$ cat config.mk
export PLATFORM = ihp-sg13g2
export DESIGN_NAME = screen_sequencer
export DESIGN_NICKNAME = d
export VERILOG_FILES = /design/src/rtl/screen_sequencer.sv
export SDC_FILE = /design/constraint.sdc
export NUM_CORES = 1
export LEC_CHECK = 0
export ABC_AREA = 1
export CORE_UTILIZATION = 60
export DETAILED_ROUTE_END_ITERATION = 12
export DONT_BUFFER_PORTS = 1
export HOLD_SLACK_MARGIN = 0.06
export PLACE_DENSITY_LB_ADDON = 0.2
export SYNTH_ARGS = -nofsm -noshare
export SYNTH_HDL_FRONTEND = slang
export SYNTH_SLANG_ARGS = --single-unit
$ cat constraint.sdc
create_clock -name clk -period 1.2 [get_ports clk]
set_input_delay 0.18 -clock clk [delete_from_list [all_inputs] [get_ports clk]]
set_output_delay 0.18 -clock clk [all_outputs]
set_load 0.005 [all_outputs]
$ cat src/rtl/screen_sequencer.sv
// Screen sequencer and framebuffer write arbiter: steps through NUM_SCREENS screen
// modules using a parameter transition table and optionally clears the framebuffer between them.
`ifndef DISP_ADDR_WIDTH
`define DISP_ADDR_WIDTH 16
`endif
`ifndef DISP_DEPTH
`define DISP_DEPTH 65536
`endif

module screen_sequencer #(
  parameter int          NUM_SCREENS  = 4,
  parameter int          SEL_W        = 3,
  parameter int          ADDR_W       = `DISP_ADDR_WIDTH,
  parameter int          FB_WORDS     = `DISP_DEPTH,
  parameter bit          CLEAR_EN     = 1'b1,
  parameter logic [31:0] CLEAR_COLOR  = 32'h0000_0000,
  parameter int          START_SCREEN = 0,
  parameter logic [NUM_SCREENS*4*SEL_W-1:0] NEXT_TABLE = {
    3'd0, 3'd0, 3'd0, 3'd0,
    3'd0, 3'd0, 3'd0, 3'd0,
    3'd7, 3'd7, 3'd3, 3'd2,
    3'd1, 3'd1, 3'd1, 3'd1
  }
) (
  input  logic                          clk,
  input  logic                          reset,
  input  logic [NUM_SCREENS-1:0]        scr_done,
  input  logic [NUM_SCREENS*2-1:0]      scr_code,
  input  logic [NUM_SCREENS-1:0]        scr_fb_we,
  input  logic [NUM_SCREENS*ADDR_W-1:0] scr_fb_addr,
  input  logic [NUM_SCREENS*32-1:0]     scr_fb_wdata,
  output logic [NUM_SCREENS-1:0]        scr_rst,
  output logic [SEL_W-1:0]              cur_screen,
  output logic                          busy,
  output logic                          fb_we,
  output logic [ADDR_W-1:0]             fb_addr,
  output logic [31:0]                   fb_wdata
);

  typedef enum logic [1:0] {ST_RUN, ST_CLEAR, ST_ENTER} state_e;

  state_e                 state_q, state_d;
  logic [ADDR_W-1:0]      cnt_q, cnt_d;
  logic [SEL_W-1:0]       cur_screen_q, cur_screen_d;
  logic [NUM_SCREENS-1:0] scr_rst_q, scr_rst_d;
  logic                   fb_we_q, fb_we_d;
  logic [ADDR_W-1:0]      fb_addr_q, fb_addr_d;
  logic [31:0]            fb_wdata_q, fb_wdata_d;

  logic                   cur_done;
  logic [1:0]             cur_code;
  logic                   cur_we;
  logic [ADDR_W-1:0]      cur_addr;
  logic [31:0]            cur_wdata;
  logic [SEL_W-1:0]       nxt;
  logic [NUM_SCREENS-1:0] run_rst;

  // Per-screen port mux and table lookup, written as compare loops so every index is constant.
  always_comb begin
    cur_done  = 1'b0;
    cur_code  = '0;
    cur_we    = 1'b0;
    cur_addr  = '0;
    cur_wdata = '0;
    run_rst   = '1;
    for (int unsigned i = 0; i < NUM_SCREENS; i++) begin
      if (cur_screen_q == SEL_W'(i)) begin
        cur_done   = scr_done[i];
        cur_code   = scr_code[i*2 +: 2];
        cur_we     = scr_fb_we[i];
        cur_addr   = scr_fb_addr[i*ADDR_W +: ADDR_W];
        cur_wdata  = scr_fb_wdata[i*32 +: 32];
        run_rst[i] = 1'b0;
      end
    end
    nxt = '0;
    for (int unsigned e = 0; e < NUM_SCREENS*4; e++) begin
      if ({cur_screen_q, cur_code} == (SEL_W+2)'(e))
        nxt = NEXT_TABLE[e*SEL_W +: SEL_W];
    end
  end

  always_comb begin
    state_d      = state_q;
    cnt_d        = cnt_q;
    cur_screen_d = cur_screen_q;
    scr_rst_d    = scr_rst_q;
    fb_we_d      = fb_we_q;
    fb_addr_d    = fb_addr_q;
    fb_wdata_d   = fb_wdata_q;
    case (state_q)
      ST_RUN: begin
        fb_we_d    = cur_we;
        fb_addr_d  = cur_addr;
        fb_wdata_d = cur_wdata;
        if (cur_done && (32'(nxt) < 32'(NUM_SCREENS))) begin
          cur_screen_d = nxt;
          scr_rst_d    = '1;
          if (CLEAR_EN) state_d = ST_CLEAR;
          else          state_d = ST_ENTER;
        end
      end
      ST_CLEAR: begin
        fb_we_d    = 1'b1;
        fb_addr_d  = cnt_q;
        fb_wdata_d = CLEAR_COLOR;
        if (cnt_q == ADDR_W'(FB_WORDS - 1)) begin
          cnt_d   = '0;
          state_d = ST_ENTER;
        end else begin
          cnt_d = cnt_q + ADDR_W'(1);
        end
      end
      ST_ENTER: begin
        fb_we_d   = 1'b0;
        scr_rst_d = run_rst;
        state_d   = ST_RUN;
      end
      default: begin
        fb_we_d = 1'b0;
        state_d = ST_ENTER;
      end
    endcase
  end

  always_ff @(posedge clk) begin
    if (reset) begin
      if (CLEAR_EN) state_q <= ST_CLEAR;
      else          state_q <= ST_ENTER;
      cnt_q        <= '0;
      cur_screen_q <= SEL_W'(START_SCREEN);
      scr_rst_q    <= '1;
      fb_we_q      <= 1'b0;
      fb_addr_q    <= '0;
      fb_wdata_q   <= '0;
    end else begin
      state_q      <= state_d;
      cnt_q        <= cnt_d;
      cur_screen_q <= cur_screen_d;
      scr_rst_q    <= scr_rst_d;
      fb_we_q      <= fb_we_d;
      fb_addr_q    <= fb_addr_d;
      fb_wdata_q   <= fb_wdata_d;
    end
  end

  assign scr_rst    = scr_rst_q;
  assign cur_screen = cur_screen_q;
  assign busy       = (state_q != ST_RUN);
  assign fb_we      = fb_we_q;
  assign fb_addr    = fb_addr_q;
  assign fb_wdata   = fb_wdata_q;

endmodule

-- Word-level counts from Yosys, hierarchy flattened
Index checks and enable logic that the tools add are counted.
- logic and storage cells: 91
- bits in registers: 74
- output and inout port bits: 57
- bits of input ports: 210
- order comparisons: 1
- muxes and demuxes: 49
- equal/unequal tests: 23
- add/subtract/negate cells: 1
- reductions and logical operators: 10
- operator list (kind ; number):
    $mux 32 ; 4
    $mux 16 ; 5
    $pmux 32 s2 ; 1
    $mux 3 ; 15
    $eq 5x4->1 const B ; 8
    $pmux 16 s2 ; 1
    $eq 5x3->1 const B ; 4
    $add 16x1->16 const B ; 1
    $eq 16x16->1 const B ; 1
    $mux 1 ; 13
    $mux 2 ; 6
    $eq 5x2->1 const B ; 2
    $pmux 4 s2 ; 1
    $eq 3x2->1 const B ; 2
    $pmux 2 s3 ; 1
    $reduce_and 2->1 ; 3
    $reduce_bool 2->1 ; 3
    $eq 5x1->1 const B ; 1
    $logic_not 5->1 ; 1
    $mux 4 ; 1
    $ne 2x2->1 const B ; 2
    $eq 3x1->1 const B ; 1
    $logic_not 3->1 ; 1
    $lt 3x3->1 const B ; 1
    5 further kinds ; 5

-- Depth between registers and ports, before layout
Gate-level depths: netlist (run 1).
- depth in word-level cells: 26
- mapped depth: 10
- gate-level depth less buffers: 10

-- Worst setup path before layout (run 1)
OpenSTA, ideal clock, no wires.
- path kind: reg2reg
- start point: reg state_q[1]
- end point: reg cnt_q[13]
- data required time: 1.081 ns
- cell stages (with the launch flop): 10
- setup slack: 0.185 ns
- data arrival time: 0.896 ns
- library setup time: 0.119 ns
- clock period less this slack: 1.015 ns
- path through: dfrbpq_1 -> buf_8 -> inv_8 -> nand2_2 -> nor2_2 -> nand3b_1 -> nor3_2 -> nand3_1 -> nand2_1 -> nor2_1
- cells in the longest elaborated chain, start to end: 1
- ends and longest elaborated chain (element ; line ; source):
    start, declared ; 42 ; state_e state_q, state_d;
    start signal, assigned ; 137 ; state_q <= state_d;
    $eq 2x1->1 ; 91 ; case (state_q)
    end signal, assigned ; 138 ; cnt_q <= cnt_d;
    end, declared ; 43 ; logic [ADDR_W-1:0] cnt_q, cnt_d;
No other way between the ends.
A chain may end at the register's enable or synchronous reset.

-- Final worst setup path (run 1)
- start point: reg cur_screen_q[1] (netlist: cur_screen[1])
- end point: reg fb_addr_q[4] (netlist: fb_addr[4])
- cells in the longest elaborated chain, start to end: 6
- elaborated cells between the ends (all ways): 9
- classes of those cells: 3 x eq/ne; 5 x mux; 1 x reduce/logical
- ends and longest elaborated chain (element ; line ; source):
    start, declared ; 44 ; logic [SEL_W-1:0] cur_screen_q, cur_screen_d;
    start signal, assigned ; 131 ; cur_screen_q <= SEL_W'(START_SCREEN);
    start signal, assigned ; 139 ; cur_screen_q <= cur_screen_d;
    $logic_not 3->1 ; 67 ; if (cur_screen_q == SEL_W'(i)) begin
    $mux 16 (3 in a row) ; 67 ;
    $mux 16 * ; 67 ;
    $pmux 16 s2 * ; 91 ;
    end signal, assigned ; 142 ; fb_addr_q <= fb_addr_d;
    end, declared ; 47 ; logic [ADDR_W-1:0] fb_addr_q, fb_addr_d;
Every way passes the cells marked *; elsewhere a longest branch is shown, timed or not.

==> impl_metrics.env, run 1 <==
export IMPL_n_fill_cell=564
export IMPL_cp_slowest_cell="dfrbpq_2"
export IMPL_skew_ns=0.00397
export IMPL_totalWireLength_mm=20.6
export IMPL_hpwlAfterDp_mm=16.5
export IMPL_finalHoldViolCount=62
export IMPL_wl_metal2_mm=11.1
export IMPL_slew_violations=0
export IMPL_synth_top_area_share_pct=47.6
export IMPL_crit_fanout=6
export IMPL_grt_overflow_total=0
export IMPL_io_buffer_count=0
export IMPL_ys_top_cells_by_area="dfrbpq_1 (48%), a22oi_1 (20%), nor2_1 (7.1%)"
export IMPL_grt_pass1_vias=4100
export IMPL_drtPass1Iterations=5
export IMPL_dr_total_vias=4384
export IMPL_place_congestion=0.621
export IMPL_cts_sinks=74
export IMPL_fin_util_pct=75.4
export IMPL_layout_commonest_cell="a22oi_1"
export IMPL_cp_start_kind="flop"
export IMPL_tightestPinTransition_ns=0.211
export IMPL_slowest_delay_ns=0.22
export IMPL_fin_worst_hold_slack_ns=-0.0932
export IMPL_floorplan_rows=29
export IMPL_antenna_cells=0
export IMPL_yosysUniqueCellTypes=24
export IMPL_fmax_mhz=815
export IMPL_drt_iter0_drc=318
export IMPL_grt_setup_unrepaired="true"
export IMPL_critPathKind="reg2reg"
export IMPL_clock_path_buffers=2
export IMPL_powerDensity_nw_per_um2=553
export IMPL_yosysTopAreaCell="dfrbpq_1"
export IMPL_fin_area_um2=9280
export IMPL_clk_latency_ns=0.33
export IMPL_cts_htree_levels=4
export IMPL_arrival_ns=1.44
export IMPL_boundaryPins=267
export IMPL_wl_per_cell_um=31.4
export IMPL_relSlewSlack_pct=91.6
export IMPL_vias_per_cell=6.67
export IMPL_cts_buffers=17
export IMPL_dieHeight_um=148
export IMPL_seq_area_frac_synth_pct=47.6
export IMPL_setup_viol=4
export IMPL_fin_ws_ns=-0.0267
export IMPL_p_leak_nw=242
export IMPL_syn_area_um2=7620
export IMPL_cap_violations=0
export IMPL_end_kind="flop"
export IMPL_nets=863
export IMPL_root_buffer="buf_4"
export IMPL_worstPathCellList="nor2_1, nand2_1, inv_2, buf_2, buf_2, a22oi_1, a21oi_1, nor2b_1, nor2_1"
export IMPL_postRouteAntennaNets=0
export IMPL_n_tap_cell=0
export IMPL_yosys_register_bits=74
export IMPL_total_power_mw=5.13
export IMPL_drive_gt1_share_pct=11.0
export IMPL_yosys_warnings=1
export IMPL_grt_max_degree=66
export IMPL_syn_avg_cell_area_um2=14.6
export IMPL_violations="negative hold slack, max-fanout violations, negative setup slack"
export IMPL_start_util_pct=61.9
export IMPL_period_needed_ns=1.23
export IMPL_track_usage_pct=12.1
export IMPL_grt_pass1_wl_mm=29.7
export IMPL_clkSlewWorstSetupHoldPaths_ns=0.03
export IMPL_area_growth_pct=21.7
export IMPL_drc=0
export IMPL_period_share_pct=102
export IMPL_synth_cells=522
export IMPL_dpl_instance_area_um2=8500
export IMPL_irDropWorstVdd_uv=10700
export IMPL_required_ns=1.41
export IMPL_antenna_found_initial=0
export IMPL_cts_tree="done"
export IMPL_die_area_um2=21800
export IMPL_status="complete, but fails checks"
export IMPL_metal3WireLength_mm=8.54
export IMPL_drv_fanout=1
export IMPL_wl_metal4_um=980
export IMPL_die_w_um=148
export IMPL_most_common_layout_cells="a22oi_1 (143), tiehi (74), nor2_1 (73)"
export IMPL_hold_path_class="in2reg"
export IMPL_core_um2=12300
## registers in the layout, indices dropped and copies added, names as in the netlist
register / cells
cur_screen: 3
cnt_q: 16
scr_rst: 4
state_q: 2
fb_wdata: 32
fb_addr: 16
fb_we: 1
## cell type report
type                       instances  area (µm²)  area share (%)
multi-input combinational        382        3540            38.1
tie                               74         537            5.79
sequential                        74        3630            39.2
clock buffer                      17         392            4.22
timing repair buffer              82         996            10.7
inverter                          22         149            1.60
clock inverter                     6        32.7           0.352
## power breakdown
part / switching [mW] / total [mW] / internal (mW)
sequential: 0.00760 / 3.33 / 3.32
combinational: 0.0686 / 0.117 / 0.0482
clock: 0.663 / 1.68 / 1.02
total: 0.739 / 5.13 / 4.39
## what timing repair did
action	in CTS	in global routing
pin swaps	0	8
endpoints found under the hold margin	64	64
hold buffers	2	3
setup buffers	2	13
setup endpoints to repair	27	52
gates resized for setup	12	22
## path summary, 6_finish.rpt
path | slack, ns | to | startpoint | cells after the start
worst max-delay path | -0.03 | fb_addr[4]$_SDFFE_PP0P_ | cur_screen[1]$_SDFFE_PP0P_ | 9
worst min register to register | 0.31 | cnt_q[11]$_SDFFE_PP0P_ | cnt_q[11]$_SDFFE_PP0P_ | 2
worst min-delay path | -0.09 | fb_wdata[30]$_SDFFE_PP0P_ | reset | 1
worst max register to register | -0.03 | fb_addr[4]$_SDFFE_PP0P_ | cur_screen[1]$_SDFFE_PP0P_ | 9
## metal layers
layer   vias up  global-route usage, %  part of all wire (%)
Metal1     2141                      -                     -
Metal2     2020                   32.1                    54
Metal3      215                   17.8                    41
Metal4        8                  0.106                   4.8
Metal5        -                      0                  0.15
## worst max-delay path: cells and delay by family (launching register included)
family,cells,cell delay [ns]
buffers and inverters,3,0.36
and+or+nand+nor,4,0.35
DFF,1,0.22
AOI/OAI and AO/OA,2,0.18
## synth_stat cells
library cell  number
a21oi_1           27
a22oi_1          143
and3_1             1
buf_1             28
buf_2             14
buf_8              1
dfrbpq_1          74
inv_1             20
inv_2              1
inv_8              1
nand2_1           68
nand2_2            1
nand2b_1           3
nand3_1           14
nand3b_1           1
nand4_1            2
nor2_1            75
nor2_2             3
nor2b_1           23
nor3_1            17
nor3_2             2
o21ai_1            1
tiehi              1
xnor2_1            1
## cells by family after synthesis
family | after synthesis | synth area share (%)
other | 1 | 0.0953
buffers and inverters | 65 | 6.41
AO/OA/AOI/OAI | 171 | 23.7
AND/OR/NAND/NOR | 210 | 22.0
flip-flops | 74 | 47.6
XOR/XNOR | 1 | 0.191
## through the flow
step                worst slack, ns  cells  hold slack, ns  TNS (ns)
finish                      -0.0267    657         -0.0932   -0.0437
global route                -0.0816    657          -0.113     -1.39
CTS                        -0.00461    641         -0.0856  -0.00461
detailed placement          -0.0708    614           0.263    -0.463
global placement           -0.00256    614           0.262  -0.00302
floorplan                     0.185    595           0.275         0
Power figures use the tool's default switching activity.
==> run 2: changes to the inputs <==
--- a/config.mk
+++ b/config.mk
@@ -6,7 +6,7 @@
 export NUM_CORES = 1
 export LEC_CHECK = 0
 export ABC_AREA = 1
-export CORE_UTILIZATION = 60
+export CORE_UTILIZATION = 52
 export DETAILED_ROUTE_END_ITERATION = 12
 export DONT_BUFFER_PORTS = 1
 export HOLD_SLACK_MARGIN = 0.06
==> constraint.sdc (replaced) <==
create_clock -name clk -period 1.2 [get_ports clk]
set_input_delay 0.24 -clock clk [delete_from_list [all_inputs] [get_ports clk]]
set_output_delay 0.24 -clock clk [all_outputs]
set_load 0.005 [all_outputs]
==> run 2 against run 1 <==
  * The flow finishes with violations (max-fanout violations)
  * Power is 0.52% higher
  * Largest power group unchanged
  * First-iteration DRC count down 12%
  * Worst hold slack improved by 0.17 ns
==> impl_metrics.env, run 2 (synthesis results as in run 1) <==
export IMPL_cts_sinks=74
export IMPL_slew_violations=0
export IMPL_setup_viol=0
export IMPL_nets=866
export IMPL_wl_per_cell_um=31.3
export IMPL_dr_total_vias=4323
export IMPL_skew_ns=0.00489
export IMPL_p_leak_nw=345
export IMPL_area_growth_pct=22.2
export IMPL_totalWireLength_mm=20.7
export IMPL_end_kind="flop"
export IMPL_drt_iter0_drc=280
export IMPL_drv_fanout=2
export IMPL_p_sw_mw=0.759
export IMPL_drive_gt1_share_pct=13.2
export IMPL_swShare_pct=14.7
export IMPL_clock_path_buffers=2
export IMPL_r2r_slack_ns=0.06
export IMPL_cts_htree_levels=4
export IMPL_grt_setup_unrepaired="true"
export IMPL_clkSlewWorstSetupHoldPaths_ns=0.03
export IMPL_irDropWorstVdd_uv=26200
export IMPL_cp_start_kind="flop"
export IMPL_power_frac_seq_pct=64.6
export IMPL_use_metal2_pct=28.4
export IMPL_grt_use_metal4_pct=0.132
export IMPL_grt_pass1_vias=4099
export IMPL_required_ns=1.41
export IMPL_boundaryPins=267
export IMPL_io_buffer_count=0
export IMPL_dpl_instance_area_um2=8390
export IMPL_core_um2=14100
export IMPL_drtPass1Iterations=5
export IMPL_critPathKind="reg2reg"
export IMPL_track_usage_pct=10.8
export IMPL_top_usage_layer="Metal2"
export IMPL_most_common_layout_cells="a22oi_1 (143), tiehi (74), nor2_1 (72)"
export IMPL_hpwlAfterDp_mm=16.7
export IMPL_place_congestion=0.585
export IMPL_cts_tree="done"
export IMPL_status="complete, but fails checks"
export IMPL_vias_per_cell=6.55
export IMPL_violations="max-fanout violations"
export IMPL_internal_power_mw=4.40
export IMPL_arrival_ns=1.35
export IMPL_fin_worst_hold_slack_ns=0.0747
export IMPL_dieHeight_um=156
export IMPL_period_share_pct=95.0
export IMPL_n_fill_cell=736
export IMPL_crit_fanout=7
export IMPL_drc=0
export IMPL_postRouteAntennaNets=0
export IMPL_p_comb_share_pct=2.7
export IMPL_antenna_found_initial=0
export IMPL_clk_latency_ns=0.34
export IMPL_cts_buffers=17
export IMPL_powerDensity_nw_per_um2=554
export IMPL_antenna_cells=0
export IMPL_fmax_mhz=877
export IMPL_floorplan_rows=31
export IMPL_use_metal3_pct=16.1
export IMPL_tightestPinTransition_ns=0.230
export IMPL_cap_violations=0
export IMPL_n_tap_cell=0
export IMPL_largest_reg_flops=32
export IMPL_die_w_um=156
export IMPL_die_area_um2=24400
export IMPL_finalHoldViolCount=0
export IMPL_hold_path_class="in2reg"
export IMPL_period_needed_ns=1.14
export IMPL_layout_commonest_cell="a22oi_1"
export IMPL_root_buffer="buf_4"
export IMPL_grt_max_degree=66
export IMPL_start_util_pct=54.0
export IMPL_grt_overflow_total=0
export IMPL_fin_area_um2=9320
export IMPL_grt_pass1_wl_mm=29.4
export IMPL_clockPowerShare_pct=32.7
export IMPL_relSlewSlack_pct=90.8
run 2: metrics by stage:
stage / power [mW] / setup slack, ns / setup TNS, ns / utilization (%) / instances
2_1_floorplan: 3.47 / 0.185 / 0 / - / 595
3_3_place_gp: 3.46 / 0.00307 / 0 / 59.5 / 610
3_5_place_dp: 3.47 / -0.0753 / -0.923 / 59.5 / 610
4_1_cts: 5.15 / -0.000852 / -0.000852 / 63.1 / 637
5_1_grt: 5.33 / -0.0600 / -0.802 / 66.0 / 660
6_report: 5.16 / 0.0604 / 0 / 66.0 / 660
run 2: worst max-delay path, stage by stage, from the launching register on:
cell and delay (ns):
dfrbpq_2 0.22, inv_2 0.05, nor3_2 0.10, buf_2 0.15, buf_1 0.16, a22oi_1 0.10, a21oi_1 0.12, nor2b_1 0.06
nor2_1 0.05
run 2: area by class of cell:
cell class / count / area [µm²] / area share (%)
Sequential cell: 74 / 3640 / 39.1
Clock buffer: 17 / 392 / 4.21
Clock inverter: 6 / 32.7 / 0.351
Multi-Input combinational cell: 382 / 3560 / 38.2
Tie cell: 74 / 537 / 5.77
Inverter: 22 / 143 / 1.54
Timing Repair Buffer: 85 / 1010 / 10.9
run 2: timing repair:
| item | 4_1_cts | 5_1_grt |
|---|---|---|
| setup buffers | 1 | 21 |
| resized for setup | 9 | 38 |
| setup endpoints to repair | 32 | 57 |
| hold buffers | 3 | 2 |
| endpoints found under the hold margin | 64 | 61 |
| pin swaps | 1 | 11 |
run 2: path summary, 6_finish.rpt:
kind,cells past startpoint,end,from
max,8,fb_addr[9]$_SDFFE_PP0P_,cur_screen[1]$_SDFFE_PP0P_
min,3,state_q[1]$_SDFFE_PP0P_,reset
max reg2reg,8,fb_addr[9]$_SDFFE_PP0P_,cur_screen[1]$_SDFFE_PP0P_
min reg2reg,2,cnt_q[14]$_SDFFE_PP0P_,cnt_q[14]$_SDFFE_PP0P_
run 2: power by group through the flow:
stage                     logic [mW]  clock network (mW)  registers (mW)
after CTS                      0.105                1.71            3.33
after detailed placement       0.101                   0            3.37
after global routing           0.158                1.84            3.33
after floorplan                0.104                   0            3.36
after global placement        0.0980                   0            3.37
final                          0.140                1.68            3.33
run 2: per-layer routing:
| metal | routed length (µm) | vias to the layer above |
|---|---|---|
| Metal5 | 0 | - |
| Metal4 | 997 | 0 |
| Metal3 | 8870 | 204 |
| Metal2 | 10800 | 1980 |
| Metal1 | - | 2139 |
